<file path="src/rtl/mmio_timer_pkg.sv">
// Shared constants and types for the memory-mapped timer responder.
// Register offsets cover the optional PSC register enabled by MMIO_TIMER_PRESCALE_EN.
package mmio_timer_pkg;

  localparam int unsigned REG_W = 32;
  localparam int unsigned PSC_W = 16;

  localparam logic [7:0] OFF_CTRL  = 8'h00;
  localparam logic [7:0] OFF_LOAD  = 8'h04;
  localparam logic [7:0] OFF_COUNT = 8'h08;
  localparam logic [7:0] OFF_STAT  = 8'h0C;
  localparam logic [7:0] OFF_PSC   = 8'h10;

  localparam int unsigned CTRL_EN   = 0;
  localparam int unsigned CTRL_AR   = 1;
  localparam int unsigned CTRL_IE   = 2;
  localparam int unsigned STAT_PEND = 0;

  // Packed so that bit 0 is en, matching the CTRL register layout
  typedef struct packed {
    logic ie;
    logic ar;
    logic en;
  } ctrl_t;

endpackage

</file>
<file path="src/rtl/mmio_timer_resp_if.sv">
// Data-memory bus as seen by the timer: core (master) drives strobes, timer returns data.
interface mmio_timer_resp_if;
  import mmio_timer_pkg::*;

  logic             mem_ren;
  logic             mem_wen;
  logic [REG_W-1:0] mem_addr;
  logic [REG_W-1:0] mem_wdata;
  logic [REG_W-1:0] mem_rdata;
  logic             hit;

  modport master (output mem_ren, mem_wen, mem_addr, mem_wdata,
                  input  mem_rdata, hit);
  modport slave  (input  mem_ren, mem_wen, mem_addr, mem_wdata,
                  output mem_rdata, hit);
endinterface

</file>
<file path="src/rtl/mmio_timer_resp_tick_prescaler.sv">
// Tick divider: one tick every psc+1 enabled cycles, restartable.
// Only built when MMIO_TIMER_PRESCALE_EN is defined.
`ifdef MMIO_TIMER_PRESCALE_EN
module tick_prescaler
  import mmio_timer_pkg::*;
(
  input  logic             clk,
  input  logic             rst_n,
  input  logic             en,
  input  logic             restart,
  input  logic [PSC_W-1:0] psc,
  output logic             tick
);

  logic [PSC_W-1:0] cnt;
  logic [PSC_W-1:0] cnt_n;

  always_comb begin
    tick  = en && (cnt == psc);
    cnt_n = cnt;
    if (restart)  cnt_n = '0;
    else if (en)  cnt_n = tick ? '0 : cnt + PSC_W'(1);
  end

  always_ff @(posedge clk or negedge rst_n) begin
    if (!rst_n) cnt <= '0;
    else        cnt <= cnt_n;
  end

endmodule
`endif

</file>
<file path="src/rtl/mmio_timer_resp.sv">
// Memory-mapped down-counting timer on the CPU data bus with level interrupt.
// Optional prescaler register (offset 0x10) enabled by MMIO_TIMER_PRESCALE_EN.
module mmio_timer_resp
  import mmio_timer_pkg::*;
#(
  parameter logic [31:0] BASE_ADDR = 32'hFFFF_FF00,
  parameter int unsigned CNT_W     = 32
)(
  input  logic               clk,
  input  logic               rst_n,
  mmio_timer_resp_if.slave   bus,
  output logic               irq
);

  ctrl_t            ctrl,  ctrl_n;
  logic [CNT_W-1:0] load,  load_n;
  logic [CNT_W-1:0] count, count_n;
  logic             pend,  pend_n;

  logic             in_win_c;
  logic [7:0]       off_c;
  logic             wr_c, wr_ctrl_c, wr_load_c, wr_count_c, wr_stat_c;
  logic             tick_c, expire_c;
  logic [REG_W-1:0] rdata_c;

  // Window decode on the upper 24 bits; byte lane bits are dropped from the offset
  assign in_win_c   = (bus.mem_addr & 32'hFFFF_FF00) == (BASE_ADDR & 32'hFFFF_FF00);
  assign off_c      = bus.mem_addr[7:0] & 8'hFC;
  assign wr_c       = bus.mem_wen & in_win_c;
  assign wr_ctrl_c  = wr_c & (off_c == OFF_CTRL);
  assign wr_load_c  = wr_c & (off_c == OFF_LOAD);
  assign wr_count_c = wr_c & (off_c == OFF_COUNT);
  assign wr_stat_c  = wr_c & (off_c == OFF_STAT);

`ifdef MMIO_TIMER_PRESCALE_EN
  logic [PSC_W-1:0] psc;
  logic             wr_psc_c, restart_c;

  assign wr_psc_c  = wr_c & (off_c == OFF_PSC);
  assign restart_c = wr_psc_c | (wr_ctrl_c & bus.mem_wdata[CTRL_EN] & ~ctrl.en);

  tick_prescaler u_prescaler (
    .clk     (clk),
    .rst_n   (rst_n),
    .en      (ctrl.en),
    .restart (restart_c),
    .psc     (psc),
    .tick    (tick_c)
  );

  always_ff @(posedge clk or negedge rst_n) begin
    if (!rst_n)        psc <= '0;
    else if (wr_psc_c) psc <= bus.mem_wdata[PSC_W-1:0];
  end
`else
  assign tick_c = ctrl.en;
`endif

  assign expire_c = tick_c && (count == '0);

  // Later assignments take priority: hw set over STAT clear, bus writes over tick effects
  always_comb begin
    ctrl_n  = ctrl;
    load_n  = load;
    count_n = count;
    pend_n  = pend;
    if (tick_c) begin
      if (count != '0)  count_n   = count - CNT_W'(1);
      else if (ctrl.ar) count_n   = load;
      else              ctrl_n.en = 1'b0;
    end
    if (wr_stat_c && bus.mem_wdata[STAT_PEND]) pend_n = 1'b0;
    if (expire_c)   pend_n  = 1'b1;
    if (wr_ctrl_c)  ctrl_n  = ctrl_t'(bus.mem_wdata[CTRL_IE:CTRL_EN]);
    if (wr_load_c)  load_n  = bus.mem_wdata[CNT_W-1:0];
    if (wr_count_c) count_n = bus.mem_wdata[CNT_W-1:0];
  end

  always_comb begin
    rdata_c = '0;
    unique case (off_c)
      OFF_CTRL:  rdata_c = REG_W'(ctrl);
      OFF_LOAD:  rdata_c = REG_W'(load);
      OFF_COUNT: rdata_c = REG_W'(count);
      OFF_STAT:  rdata_c = REG_W'(pend);
`ifdef MMIO_TIMER_PRESCALE_EN
      OFF_PSC:   rdata_c = REG_W'(psc);
`endif
      default:   rdata_c = '0;
    endcase
  end

  always_ff @(posedge clk or negedge rst_n) begin
    if (!rst_n) begin
      ctrl          <= '0;
      load          <= '0;
      count         <= '0;
      pend          <= 1'b0;
      bus.mem_rdata <= '0;
      bus.hit       <= 1'b0;
    end else begin
      ctrl          <= ctrl_n;
      load          <= load_n;
      count         <= count_n;
      pend          <= pend_n;
      bus.hit       <= bus.mem_ren & in_win_c;
      bus.mem_rdata <= (bus.mem_ren & in_win_c) ? rdata_c : '0;
    end
  end

  assign irq = pend & ctrl.ie;

endmodule

</file>
<file path="src/flat_wrapper.sv">
// flat-port wrapper written by rule: the top's interface ports become plain ports
module mmio_timer_resp_flat import mmio_timer_pkg::*;
#(
  parameter logic [31:0] BASE_ADDR = 32'hFFFF_FF00,
  parameter int unsigned CNT_W     = 32
)
  (clk, rst_n, irq, bus_mem_ren, bus_mem_wen, bus_mem_addr, bus_mem_wdata, bus_mem_rdata, bus_hit);
  mmio_timer_resp_if bus_i ();
  input  logic clk;
  input  logic rst_n;
  output logic irq;
  input wire logic [$bits(bus_i.mem_ren)-1:0] bus_mem_ren;
  input wire logic [$bits(bus_i.mem_wen)-1:0] bus_mem_wen;
  input wire logic [$bits(bus_i.mem_addr)-1:0] bus_mem_addr;
  input wire logic [$bits(bus_i.mem_wdata)-1:0] bus_mem_wdata;
  output wire logic [$bits(bus_i.mem_rdata)-1:0] bus_mem_rdata;
  output wire logic [$bits(bus_i.hit)-1:0] bus_hit;
  assign bus_i.mem_ren = bus_mem_ren;
  assign bus_i.mem_wen = bus_mem_wen;
  assign bus_i.mem_addr = bus_mem_addr;
  assign bus_i.mem_wdata = bus_mem_wdata;
  assign bus_mem_rdata = bus_i.mem_rdata;
  assign bus_hit = bus_i.hit;
  mmio_timer_resp #(.BASE_ADDR(BASE_ADDR), .CNT_W(CNT_W)) u_core (.clk(clk), .rst_n(rst_n), .bus(bus_i), .irq(irq));
endmodule
</file>
<file path="config.mk">
export PLATFORM = ihp-sg13g2
export DESIGN_NAME = mmio_timer_resp_flat
export DESIGN_NICKNAME = d
export VERILOG_FILES = /design/src/rtl/mmio_timer_pkg.sv /design/src/rtl/mmio_timer_resp_if.sv /design/src/rtl/mmio_timer_resp_tick_prescaler.sv /design/src/rtl/mmio_timer_resp.sv /design/src/flat_wrapper.sv
export SDC_FILE = /design/constraint.sdc
export NUM_CORES = 1
export LEC_CHECK = 0
export BUFFER_PORTS_ARGS = -buffer_cell sg13g2_buf_2
export CORE_MARGIN = 20
export CORE_UTILIZATION = 45
export DETAILED_ROUTE_END_ITERATION = 10
export HOLD_SLACK_MARGIN = 0.06
export PLACE_DENSITY = 0.68
export SLEW_MARGIN = 20
export SYNTH_ARGS = -nofsm -noshare
export SYNTH_HDL_FRONTEND = slang
export SYNTH_SLANG_ARGS = --single-unit
</file>
<file path="constraint.sdc">
create_clock -name clk -period 1.9 [get_ports clk]
set_clock_uncertainty 0.2 [all_clocks]
set_input_delay 0.095 -clock clk [delete_from_list [all_inputs] [get_ports clk]]
set_output_delay 0.095 -clock clk [all_outputs]
set_load 0.05 [all_outputs]
</file>
* Yosys cells after proc, flatten, opt, wreduce, memory -nomap -nowiden
Index checks and enable logic that the tools add are counted.
Storage, ports and cells: flip-flop bits (word level) 101, bits in latches 0, memory bits (writable) 0, memory bits (read-only) 0, bits of input ports 68, output and inout bits 34, word-level logic and storage cells 41, memories 0
Cells by class: $add $sub $neg 1, multipliers 0, divide/modulo/power cells 0, order comparisons 0, eq/ne operators 4, shift operators 0, multiplexer cells 12, bitwise operators 7, reduce and logical (&&, ||, !) cells 9
Operators with widths (number):
- $mux 32 | 5
- $pmux 32 s4 | 1
- $logic_not 32->1 | 1
- $reduce_bool 32->1 | 1
- $sub 32x1->32 const B | 1
- $eq 24x24->1 const B | 1
- $eq 6x2->1 const B | 2
- $logic_not 8->1 | 1
- $and 1x1->1 | 7
- $eq 6x1->1 const B | 1
- $mux 1 | 6
- $reduce_bool 2->1 | 2
- $reduce_bool 3->1 | 1
- $logic_and 1x1->1 | 2
- $reduce_and 2->1 | 1

* Longest topological paths before layout
Gate-level depths: netlist (run 1).
depth in word-level cells 6, mapped depth 9, gate-level depth less buffers 6

* Worst setup path before layout (run 1)
No wires, ideal clock.
path kind register to register, start register u_core.count[6], end register u_core.count[21], setup time 0.122 ns, arrival time 1.340 ns, required time 1.578 ns, path slack 0.238 ns, cell stages (with the launch flop) 8, clock period less this slack 1.662 ns, path through dfrbpq_1 buf_8 or4_1 nor3_2 nand4_1 nor4_1 mux2_1 mux2_1
Between the ends: longest elaborated chain between the ends 4, elaborated cells between the ends (all ways) 7
Ends and longest elaborated chain:
- start: declaration | line mmio_timer_resp.sv:17 | logic [CNT_W-1:0] count, count_n;
- start signal: assignment | line mmio_timer_resp.sv:104 | count <= count_n;
- $sub 32x1->32 or $reduce_bool 32->1 (tied branches) | line mmio_timer_resp.sv:68 | if (count != '0) count_n = count - CNT_W'(1);
- $mux 32 | line mmio_timer_resp.sv:68
- $mux 32 | line mmio_timer_resp.sv:67 | if (tick_c) begin
- $mux 32 | line mmio_timer_resp.sv:76 | if (wr_count_c) count_n = bus.mem_wdata[CNT_W-1:0];
Parallel ways exist; a longest one is shown, timed or not. The select of a mux whose other input is x is not followed. A chain may end at the register's enable or synchronous reset.

* Worst setup path after layout (run 1)
start input bus_mem_addr[24], end register u_core.count[11]
Between the ends: longest elaborated chain between the ends 5, elaborated cells between the ends (all ways) 7
Ends and longest elaborated chain:
- start: declaration | line flat_wrapper.sv:14 | input wire logic [$bits(bus_i.mem_addr)-1:0] bus_mem_addr;
- $eq 24x24->1 (*) | line mmio_timer_resp.sv:27 | assign in_win_c = (bus.mem_addr & 32'hFFFF_FF00) == (BASE_ADDR & 32'hFFFF_FF00);
- $and 1x1->1 (*) | line mmio_timer_resp.sv:29 | assign wr_c = bus.mem_wen & in_win_c;
- $and 1x1->1 (*) | line mmio_timer_resp.sv:32 | assign wr_count_c = wr_c & (off_c == OFF_COUNT);
- $reduce_bool 3->1 (no line) or $reduce_bool 2->1 (tied branches)
- $reduce_and 2->1 (no line)
Mark *: on every way between the ends. The rest lies on a longest branch, timed or not.

==> results of run 1 <==
logic make-up after synthesis:
kind of cell / share of synthesized area
mux: 0.0901
flops: 0.533
xor+xnor: 0.00156
compound gates: 0.117
simple gates: 0.206
buf+inv: 0.0524
how the worst min path moves through the flow:
stage,start,to,depth (start not counted)
floorplan,rst_n,u_core.bus.hit$_DFF_PN0_,0
global placement,bus_mem_wdata[7],u_core.count[7]$_DFFE_PN0P_,3
detailed placement,bus_mem_wdata[7],u_core.count[7]$_DFFE_PN0P_,3
CTS,bus_mem_addr[21],u_core.bus.mem_rdata[11]$_DFF_PN0_,6
global route,bus_mem_addr[21],u_core.bus.mem_rdata[11]$_DFF_PN0_,6
finish,bus_mem_addr[21],u_core.bus.mem_rdata[11]$_DFF_PN0_,6
through the flow:
step | std cells | worst slack [ps] | utilization
3_3_place_gp | 665 | 172 | 0.524
6_report | 748 | 79.6 | 0.610
4_1_cts | 746 | 55.3 | 0.608
2_1_floorplan | 525 | 238 | -
5_1_grt | 748 | 9.79 | 0.610
3_5_place_dp | 665 | 152 | 0.524
cells in the mapped netlist, drive strengths merged:
cell type  count
nand3b         4
nor4          14
o21ai         30
a22oi         50
buf           45
nand4         14
nand2b         5
and2          13
nor2b         11
inv           21
xor2           1
or2            6
nand3         18
a21oi         23
mux4           1
or3            7
nand2         24
and3           5
or4           10
and4           2
nor2          47
nor3          24
mux2          44
dfrbpq       101
a21o           5
what timing repair did:
item,4_1_cts,5_1_grt
hold buffers,53,0
resized for setup,0,3
setup endpoints to repair,0,5
setup buffers,0,2
endpoints found under the hold margin,92,0
cell type report:
cell class / count / share of cell area
clock inverter: 11 / 0.00491
inverter: 21 / 0.00937
sequential: 101 / 0.406
timing repair buffer: 240 / 0.202
clock buffer: 17 / 0.0614
multi-input combinational: 358 / 0.316
where the power goes:
part / total, W / switching (W) / internal, W
combinational: 0.000169 / 0.0000714 / 0.0000978
sequential: 0.00281 / 0.0000000000449 / 0.00281
clock: 0.00192 / 0.000638 / 0.00128
registers in the layout (all words and copies together), names as in the netlist:
register              flops
u_core.count             32
u_core.bus.hit            1
u_core.ctrl               2
u_core.bus.mem_rdata     32
u_core.pend               1
u_core.load              32
u_core.tick_c             1
cell usage in the layout, fill, tap and decap left out, types with 4 or more instances in the layout:
| cell type | synthesis | layout |
|---|---|---|
| sg13g2_o21ai_1 | 30 | 30 |
| sg13g2_nand2_1 | 23 | 23 |
| sg13g2_buf_1 | 34 | 76 |
| sg13g2_nand2b_1 | 5 | 5 |
| sg13g2_a22oi_1 | 50 | 50 |
| sg13g2_and2_1 | 13 | 13 |
| sg13g2_or3_1 | 7 | 7 |
| sg13g2_a21oi_1 | 23 | 23 |
| sg13g2_buf_2 | 8 | 105 |
| sg13g2_a21o_1 | 5 | 5 |
| sg13g2_mux2_1 | 44 | 44 |
| sg13g2_or2_1 | 6 | 6 |
| sg13g2_and3_1 | 5 | 4 |
| sg13g2_or4_1 | 10 | 10 |
| sg13g2_inv_1 | 21 | 32 |
| sg13g2_nor3_1 | 23 | 23 |
| sg13g2_nor4_1 | 14 | 13 |
| sg13g2_buf_16 | 0 | 16 |
| sg13g2_nor2_1 | 47 | 47 |
| sg13g2_buf_4 | 2 | 5 |
| sg13g2_dlygate4sd3_1 | 0 | 53 |
| sg13g2_nor2b_1 | 11 | 11 |
| sg13g2_dfrbpq_1 | 101 | 101 |
| sg13g2_nand3b_1 | 4 | 4 |
| sg13g2_nand3_1 | 18 | 18 |
| sg13g2_nand4_1 | 14 | 14 |
worst max-delay path: cells and delay by family:
| kind | cells | cell delay (ps) |
|---|---|---|
| compound gates | 2 | 120 |
| buf+inv | 3 | 890 |
| simple gates | 4 | 690 |
layer usage:
| metal | vias up | share of wire | track usage |
|---|---|---|---|
| Metal5 | - | 0 | 0 |
| Metal3 | 104 | 0.43 | 0.135 |
| Metal1 | 2411 | - | - |
| Metal4 | 0 | 0.040 | 0.00161 |
| Metal2 | 2172 | 0.53 | 0.228 |
==> results.md, run 1 <==
* Status: complete, but fails checks
* Violated checks: max-fanout violations
* Clock Sink Count at 101
* Worst reg2reg path startpoint: u_core.count[27]$_DFFE_PN0P_
* Via count at 4687
* Post-route DRC violation count at 0
* Number of global-route vias before repair at 4937
* Pins over their fanout limit at 1
* Leakage power of the design at 575 nW
* Syn avg cell area at about 18 um2
* Area of the core region at 0.0200 mm2
* Length of routed wiring on Metal2 at 11.5 mm
* CP cell instances: dlygate4sd3_1 > buf_2 > nand4_1 > nor4_2 > nand3_1 > nor4_1 > dlygate4sd3_1 > a22oi_1 > o21ai_1
* Number of hold violations in the final report at 0
* Transition time of the tightest slew-check pin at between 200 and 300 ps
* First-iteration detailed-routing DRC count at roughly 270
* Capturing point of the worst reg2reg path: u_core.count[7]$_DFFE_PN0P_
* Leading cell types by total area after synthesis: sg13g2_dfrbpq_1 53%, sg13g2_mux2_1 8.6%, sg13g2_a22oi_1 5.8%
* Critical Path Most Common Cell: sg13g2_dlygate4sd3_1
* Post-detail-place hpwl at 16.0 mm
* # IOs at between 100 and 150
* Total iterations of the first detailed-routing run at 4
* Launching instance or port of the critical path: bus_mem_addr[24]
* DRT Wirelength at 21.6 mm
* Height of the die at 184 um
* Pin count of the biggest net entering global routing at 17
* Cells after synthesis at 525
* Placed cell areas at 0.0105 mm2
* Setup-violating endpoint count in the final report at 0
* Design Area, Final at 0.0122 mm2
* Worst voltage drop across the vdd grid at 6.07 mV
* Worst-case clock buffer depth at 2
* Total Power at 0.00490 W
* Post-Syn Nets at 593
* Wire length on Metal3 at 9.22 mm
* Synth warn at 1
* First-pass GRT wire length at 33.9 mm
* Global router's overall resource usage at 0.0882
* Starting density of the core at 0.464
* Clock insertion delay at the later pin of the skew report at about 300 ps
* Flops & latches, synth at slightly above 100
* Die ar. at 0.0337 mm2
* Port buffer count at 99
* Number of max-cap violations at 0
* Largest stage delay on the critical path at 460 ps
* Routability Congestion at 0.617
* Peak clock frequency supported by timing at 549 MHz
* Post-synthesis sequential area ratio at 0.533
* Num rows at 37
* Data arrival time of the worst path at 1790 ps
* Minimum period implied by the final worst setup slack at 1820 ps
* CTS H-Tree Depth at 4
* Library cell occupying the most area in the post-synthesis netlist: sg13g2_dfrbpq_1
* Category of the most critical setup path: in -> reg
* Number of fill cells at 1026
* Clock slew seen by the registers of the worst setup and hold paths at 30 ps
* Residual antenna-violating net count after detailed routing at 0
* Fraction of post-synthesis cell area in the top cell type by area at 0.533
* Final net count at 807
* Classification of the worst-slack hold path: in -> reg
* Inserted Clock Buffers at 17
* Period utilisation layout at 0.958
* Aggregate global routing overflow at 0
* Power per Cell Area at 402 mW/mm2
* Die X-Extent at 184 um
* Cell area after synthesis at 0.00928 mm2
* Max-slew violation total from the final report at 0
* Routed length per instance at a little under 30 um
* Slowest-stage cell, CP: sg13g2_dlygate4sd3_1
* Growth of design area from synthesis to finish at 31.4%
* Proportion of layout cells with a drive suffix above 1 at 0.176
* Area taken by flip-flops and latches at a little under 0.005 mm2
* RSZ-0062 raised after global routing: no
* Endpoint required time on the critical path at 1870 ps
* Max-slew headroom at 0.883
* Worst Setup End Kind: flop
* Startpoint Class: input pin
* Antenna violations before repair at 0
* Post-synth cell types at 30
* Crit Path Max Fanout at 3
* Reg2Reg Setup Slack at 140 ps
* Metal4 routed wirelength at 860 um
* Worst Hold Slack at 81.4 ps
* Tap cell count at 0
* Footprint of the multi-input gates at 0.00386 mm2
* Number of antenna cells inserted at 0
* Final sum of negative setup slack at 0 ps
* Root buffer cell: sg13g2_buf_8
* Clock tree from TritonCTS: done
* Post-DR vias/cell at 6.27
* Worst setup path end: u_core.count[11]$_DFFE_PN0P_
* Register-to-Register Path Depth at 8
No activity file was read; power rests on OpenSTA's default activity.
==> run 2: changes to the inputs <==
--- a/config.mk
+++ b/config.mk
@@ -10,7 +10,7 @@
 export CORE_UTILIZATION = 45
 export DETAILED_ROUTE_END_ITERATION = 10
 export HOLD_SLACK_MARGIN = 0.06
-export PLACE_DENSITY = 0.68
+export PLACE_DENSITY_LB_ADDON = 0.3
 export SLEW_MARGIN = 20
 export SYNTH_ARGS = -nofsm -noshare
 export SYNTH_HDL_FRONTEND = slang
==> results.md, run 2 (synthesis results as in run 1) <==
* Status: complete, but fails checks
* Violated checks: max-fanout violations
* Largest stage delay on the critical path at 390 ps (-70 ps)
* Top flop regs: u_core.bus.mem_rdata: 32 flops, u_core.count: 32 flops, u_core.load: 32 flops
* RSZ-0062 raised after global routing: no
* Clock insertion delay at the later pin of the skew report at 300 ps (about the same)
* Leading cell type in the layout, fill and taps excluded: sg13g2_buf_2
* Via count at 4737 (+1.1%)
* Pins over their fanout limit at 1 (unchanged)
* Top library cells by usage in the layout, fill and taps aside: 109 x sg13g2_buf_2, 101 x sg13g2_dfrbpq_1, 74 x sg13g2_buf_1, 51 x sg13g2_dlygate4sd3_1, 50 x sg13g2_a22oi_1
* Slowest-stage cell, CP: sg13g2_dlygate4sd3_1
* Area taken by flip-flops and latches at 0.00495 mm2 (unchanged)
* Peak clock frequency supported by timing at 562 MHz (+2.2%)
* Total iterations of the first detailed-routing run at 4 (unchanged)
* Tap cell count at 0 (unchanged)
* Area of the core region at 0.0200 mm2 (unchanged)
* Power per Cell Area at 403 mW/mm2 (+0.42%)
* Transition time of the tightest slew-check pin at 341 ps (+47.1 ps)
* Routability Congestion at 0.615 (-0.23%)
* Number of global-route vias before repair at 4838 (-2.0%)
* Worst-case clock buffer depth at 2 (unchanged)
* Worst Setup End Kind: flop
* Global router's overall resource usage at 0.0857 (-0.00251)
* Critical Path Most Common Cell: sg13g2_dlygate4sd3_1
* Proportion of layout cells with a drive suffix above 1 at 0.177 (+0.000711)
* Reg2Reg Setup Slack at 130 ps (about the same)
* Minimum period implied by the final worst setup slack at 1780 ps (-39.8 ps)
* Footprint of the multi-input gates at 0.00386 mm2 (unchanged)
* Port buffer count at 99 (unchanged)
* Routed length per instance at 28.9 um (+0.14%)
* Classification of the worst-slack hold path: reg -> reg
* Startpoint of the most critical hold path: u_core.load[28]$_DFFE_PN0P_
* Number of fill cells at 1020 (-0.58%)
* Starting density of the core at 0.464 (unchanged)
* First-pass GRT wire length at 33.1 mm (-2.4%)
* Metal4 routed wirelength at 867 um (+0.81%)
* First-iteration detailed-routing DRC count at 240 (-12%)
* Max-slew violation total from the final report at 0 (unchanged)
* Post-detail-place hpwl at 16.3 mm (+1.9%)
* Number of antenna cells inserted at 0 (unchanged)
* Die X-Extent at 184 um (unchanged)
* CTS H-Tree Depth at 4 (unchanged)
* Height of the die at 184 um (unchanged)
* Inserted Clock Buffers at 17 (unchanged)
* Final net count at 804 (-0.37%)
* Clock slew seen by the registers of the worst setup and hold paths at 30 ps (about the same)
* Worst reg2reg path startpoint: u_core.count[7]$_DFFE_PN0P_
* Wire length on Metal3 at 9.31 mm (+0.92%)
* Die ar. at 0.0337 mm2 (unchanged)
* Number of hold violations in the final report at 0 (unchanged)
* Aggregate global routing overflow at 0 (unchanged)
* Post-DR vias/cell at 6.36 (+1.5%)
* Pin count of the biggest net entering global routing at 17 (unchanged)
* Residual antenna-violating net count after detailed routing at 0 (unchanged)
* DRT Wirelength at 21.5 mm (-0.26%)
* Startpoint Class: input pin
* Worst voltage drop across the vdd grid at 4.70 mV (-23%)
* Root buffer cell: sg13g2_buf_8
* Leakage power of the design at 576 nW (+0.25%)
* Number of max-cap violations at 0 (unchanged)
* Antenna violations before repair at 0 (unchanged)
* Final sum of negative setup slack at 0 ps (unchanged)
* Category of the most critical setup path: in -> reg
* Max-slew headroom at 0.864 (-0.0188)
* Launching instance or port of the critical path: bus_mem_addr[4]
* Number of instances in the placed design at 666 (+0.15%)
* Post-route DRC violation count at 0 (unchanged)
* Setup-violating endpoint count in the final report at 0 (unchanged)
* Final standard cell count with taps included and fillers excluded at 745 (-0.40%)
* Clock tree from TritonCTS: done
* Data arrival time of the worst path at 1760 ps (-30 ps)
* Num rows at 37 (unchanged)
* CP cell instances: dlygate4sd3_1 > buf_2 > nor4_1 > and3_1 > nand3_1 > buf_4 > mux2_1 > dlygate4sd3_1
* Growth of design area from synthesis to finish at 30.7%
* # IOs at 102 (unchanged)
* Crit Path Max Fanout at 7 (+4)
* Length of routed wiring on Metal2 at 11.3 mm (-1.5%)
* Clock Sink Count at 101 (unchanged)
* Period utilisation layout at 0.937 (-0.0209)
* Endpoint required time on the critical path at 1880 ps (about the same)
==> run 2: changes by cell type in the layout (fill, tap and decap cells not counted), sizes merged <==
cell / change
dlygate4sd3: -2
buf: -1
==> run 2: layout make-up <==
cell class | instances | area share
Sequential cell | 101 | 0.408
Multi-Input combinational cell | 358 | 0.318
Timing Repair Buffer | 237 | 0.198
Clock buffer | 17 | 0.0618
Inverter | 21 | 0.00942
Clock inverter | 11 | 0.00494
==> run 2: metal layers <==
layer | up-vias | share of wire | track usage
Metal1 | 2405 | - | -
Metal2 | 2182 | 0.53 | 0.220
Metal3 | 147 | 0.43 | 0.131
Metal4 | 3 | 0.040 | 0.00268
Metal5 | - | 0.0011 | 0
==> run 2: power by group <==
group | internal, W | total, W | switching, W
logic | 0.0000956 | 0.000166 | 0.0000703
clock network | 0.00128 | 0.00191 | 0.000637
registers | 0.00281 | 0.00281 | 0.0000000000427
total | 0.00419 | 0.00489 | 0.000708
==> run 2: worst paths after layout <==
path                                                 endpoint  cells after the start
hold / removal                    u_core.load[28]$_DFFE_PN0P_                      2
hold reg to reg                   u_core.load[28]$_DFFE_PN0P_                      2
setup reg to reg                  u_core.count[2]$_DFFE_PN0P_                      8
setup / recovery                  u_core.load[24]$_DFFE_PN0P_                      8
max in group asynchronous         u_core.load[31]$_DFFE_PN0P_                      4
min in group asynchronous  u_core.bus.mem_rdata[14]$_DFF_PN0_                      2
==> run 2: per-stage QoR <==
| step | hold slack (ps) | utilization | total power, W | worst slack [ps] | instance area [um2] |
|---|---|---|---|---|---|
| after floorplan | -9.43 | - | 0.00286 | 238 | 9280 |
| after global placement | 69.2 | 0.524 | 0.00295 | 199 | 10500 |
| after detailed placement | 71.8 | 0.524 | 0.00295 | 172 | 10500 |
| after CTS | 87.8 | 0.606 | 0.00492 | 144 | 12100 |
| after global routing | 115 | 0.606 | 0.00500 | 11.9 | 12100 |
| final | 98.8 | 0.606 | 0.00489 | 119 | 12100 |
==> run 2: worst max-delay path, delay by kind of cell <==
family / cells / cell delay, ps
multiplexers: 1 / 130
AND/OR/NAND/NOR: 3 / 570
buffers and inverters: 4 / 960
==> run 2: what timing repair did <==
action                                  CTS  global route
endpoints found under the hold margin    86             0
gates resized for setup                   0             1
setup buffers                             0             0
hold buffers                             51             0
endpoints found under the setup margin    0             1
==> run 3: changes to the inputs <==
--- a/config.mk
+++ b/config.mk
@@ -8,6 +8,7 @@
 export BUFFER_PORTS_ARGS = -buffer_cell sg13g2_buf_2
 export CORE_MARGIN = 20
 export CORE_UTILIZATION = 45
+export CTS_CLUSTER_SIZE = 4
 export DETAILED_ROUTE_END_ITERATION = 10
 export HOLD_SLACK_MARGIN = 0.06
 export PLACE_DENSITY_LB_ADDON = 0.3
==> constraint.sdc (replaced) <==
create_clock -name clk -period 2.3 [get_ports clk]
set_clock_uncertainty 0.2 [all_clocks]
set_input_delay 0.115 -clock clk [delete_from_list [all_inputs] [get_ports clk]]
set_output_delay 0.115 -clock clk [all_outputs]
set_load 0.05 [all_outputs]
==> results.md, run 3 (synthesis results as in run 1) <==
* Inserted Clock Buffers at 17 (unchanged)
* Status: complete, but fails checks
* Max-slew headroom at 0.832 (-0.0325)
* Design Area, Final at 0.0118 mm2 (-2.5%)
* Power per Cell Area at 342 mW/mm2 (-15%)
* Post-route DRC violation count at 0 (unchanged)
* Port buffer count at 99 (unchanged)
* Category of the most critical setup path: reg -> reg
* Worst-case clock buffer depth at 2 (unchanged)
* Antenna violations before repair at 0 (unchanged)
* Height of the die at 184 um (unchanged)
* Post-CTS Repair Setup Buffers at 0 (unchanged)
* Pins over their fanout limit at 1 (unchanged)
* Worst Hold Slack at 83.6 ps (-15.2 ps)
* Starting density of the core at 0.464 (unchanged)
* Proportion of layout cells with a drive suffix above 1 at 0.172 (-0.00539)
* Data arrival time of the worst path at 2150 ps (+390 ps)
* Number of max-cap violations at 0 (unchanged)
* Launching instance or port of the critical path: u_core.count[25]$_DFFE_PN0P_
* Largest stage delay on the critical path at 410 ps (+20 ps)
* Register-to-Register Path Depth at 7 (-1)
* Length of routed wiring on Metal2 at 11.0 mm (-2.6%)
* Die X-Extent at 184 um (unchanged)
* Leakage power of the design at 591 nW (+2.5%)
* Placed cell areas at 0.0103 mm2 (-1.9%)
* Max-slew violation total from the final report at 0 (unchanged)
* Routed length per instance at 29.4 um (+1.6%)
* Leading cell type in the layout, fill and taps excluded: sg13g2_buf_2
* Top library cells by usage in the layout, fill and taps aside: 104 x sg13g2_buf_2, 101 x sg13g2_dfrbpq_1, 59 x sg13g2_buf_1, 50 x sg13g2_a22oi_1, 47 x sg13g2_nor2_1
* Period utilisation layout at 0.949
* Number of fill cells at 1043 (+2.3%)
* Final net count at 775 (-3.6%)
* # IOs at 102 (unchanged)
* Minimum period implied by the final worst setup slack at roughly 2200 ps
* Classification of the worst-slack hold path: in -> reg
* Final sum of negative setup slack at 0 ps (unchanged)
* Area of the core region at 0.0200 mm2 (unchanged)
* Transition time of the tightest slew-check pin at 422 ps (+81.5 ps)
* Crit Path Max Fanout at 6 (-1)
* Metal4 routed wirelength at 678 um (-22%)
* CTS H-Tree Depth at 4 (unchanged)
* Pin count of the biggest net entering global routing at 17 (unchanged)
* Number of hold violations in the final report at 0 (unchanged)
* Clock insertion delay at the later pin of the skew report at 300 ps (about the same)
* Worst voltage drop across the vdd grid at 3.50 mV (-26%)
* Clock slew seen by the registers of the worst setup and hold paths at 30 ps (about the same)
* Post-layout utilization of the core at 0.591 (-0.0153)
* Capturing point of the worst reg2reg path: u_core.count[11]$_DFFE_PN0P_
* CP cell instances: or4_1 > nor4_1 > nand4_1 > nand2_1 > a22oi_1 > dlygate4sd3_1 > o21ai_1
* Clock Sink Count at 101 (unchanged)
* Area taken by flip-flops and latches at 0.00495 mm2 (unchanged)
* Worst Setup End Kind: flop
* Root buffer cell: sg13g2_buf_8
* RSZ-0062 raised after global routing: no
* Startpoint Class: flop
* First-pass GRT wire length at 32.3 mm (-2.4%)
* Num rows at 37 (unchanged)
* Clock tree from TritonCTS: done
* Aggregate global routing overflow at 0 (unchanged)
* Slowest-stage cell, CP: sg13g2_dlygate4sd3_1
* Worst setup path end: u_core.count[11]$_DFFE_PN0P_
* Endpoint required time on the critical path at 2270 ps (+390 ps)
* Post-detail-place hpwl at 16.0 mm (-2.0%)
* Reg2Reg Setup Slack at 120 ps (about the same)
* DRT Wirelength at 21.0 mm (-2.4%)
* Total iterations of the first detailed-routing run at 5 (+1)
* Growth of design area from synthesis to finish at 27.4%
* Worst reg2reg path startpoint: u_core.count[25]$_DFFE_PN0P_
* Via count at 4681 (-1.2%)
* Number of global-route vias before repair at 4762 (-1.6%)
* First-iteration detailed-routing DRC count at 344 (+43%)
* Setup-violating endpoint count in the final report at 0 (unchanged)
* Footprint of the multi-input gates at 0.00385 mm2 (-0.28%)
* Residual antenna-violating net count after detailed routing at 0 (unchanged)
* Wire length on Metal3 at 9.30 mm (about the same)
* Number of antenna cells inserted at 0 (unchanged)
* Global router's overall resource usage at 0.0840 (-0.00170)
* Violated checks: max-fanout violations
* Routability Congestion at 0.615 (about the same)
* Top flop regs: u_core.bus.mem_rdata: 32 flops, u_core.count: 32 flops, u_core.load: 32 flops
* Tap cell count at 0 (unchanged)
* Peak clock frequency supported by timing at 458 MHz
* Post-DR vias/cell at 6.54 (+2.8%)
* Die ar. at 0.0337 mm2 (unchanged)
==> run 3: power by group <==
part / switching (W) / internal (W)
logic: 0.0000562 / 0.0000755
clock network: 0.000533 / 0.00106
registers: 0.0000000000381 / 0.00232
==> run 3: how the worst min path moves through the flow <==
stage	startpoint	to	slack [ps]	cells past startpoint
CTS	bus_mem_addr[28]	u_core.bus.mem_rdata[1]$_DFF_PN0_	70	6
global route	bus_mem_addr[28]	u_core.bus.mem_rdata[2]$_DFF_PN0_	100	6
global placement	u_core.load[12]$_DFFE_PN0P_	u_core.load[12]$_DFFE_PN0P_	80	2
floorplan	rst_n	u_core.bus.hit$_DFF_PN0_	10	0
finish	bus_mem_addr[28]	u_core.bus.mem_rdata[1]$_DFF_PN0_	80	6
detailed placement	u_core.load[1]$_DFFE_PN0P_	u_core.load[1]$_DFFE_PN0P_	90	2
==> run 3: final cells by class <==
type | count | area share
clock inverters | 11 | 0.00506
multi-input cells | 358 | 0.325
repair buffers | 208 | 0.178
inverters | 21 | 0.00967
clock buffers | 17 | 0.0634
flip-flops and latches | 101 | 0.418
==> run 3: metal layers <==
layer,GRT usage,share of wire
Metal2,0.216,0.53
Metal3,0.129,0.44
Metal4,0.00121,0.032
Metal5,0,0
==> run 3: critical path: cells and delay by family, from the launching register on <==
kind	cells	cell delay (ps)
AOI/OAI and AO/OA	2	120
buffers and inverters	1	410
DFF	1	240
and+or+nand+nor	4	1080
==> run 3: metrics by stage <==
step | worst slack, ps | std cells | total power [W]
3_5_place_dp | 327 | 643 | 0.00243
5_1_grt | 28.8 | 716 | 0.00414
4_1_cts | 132 | 716 | 0.00406
6_report | 118 | 716 | 0.00405
3_3_place_gp | 381 | 643 | 0.00243
2_1_floorplan | 638 | 525 | 0.00236
==> run 3: repair_timing <==
action	in CTS	in global routing
endpoints found under the setup margin	0	0
hold endpoints to repair	91	0
resized for setup	0	0
hold buffers	45	0
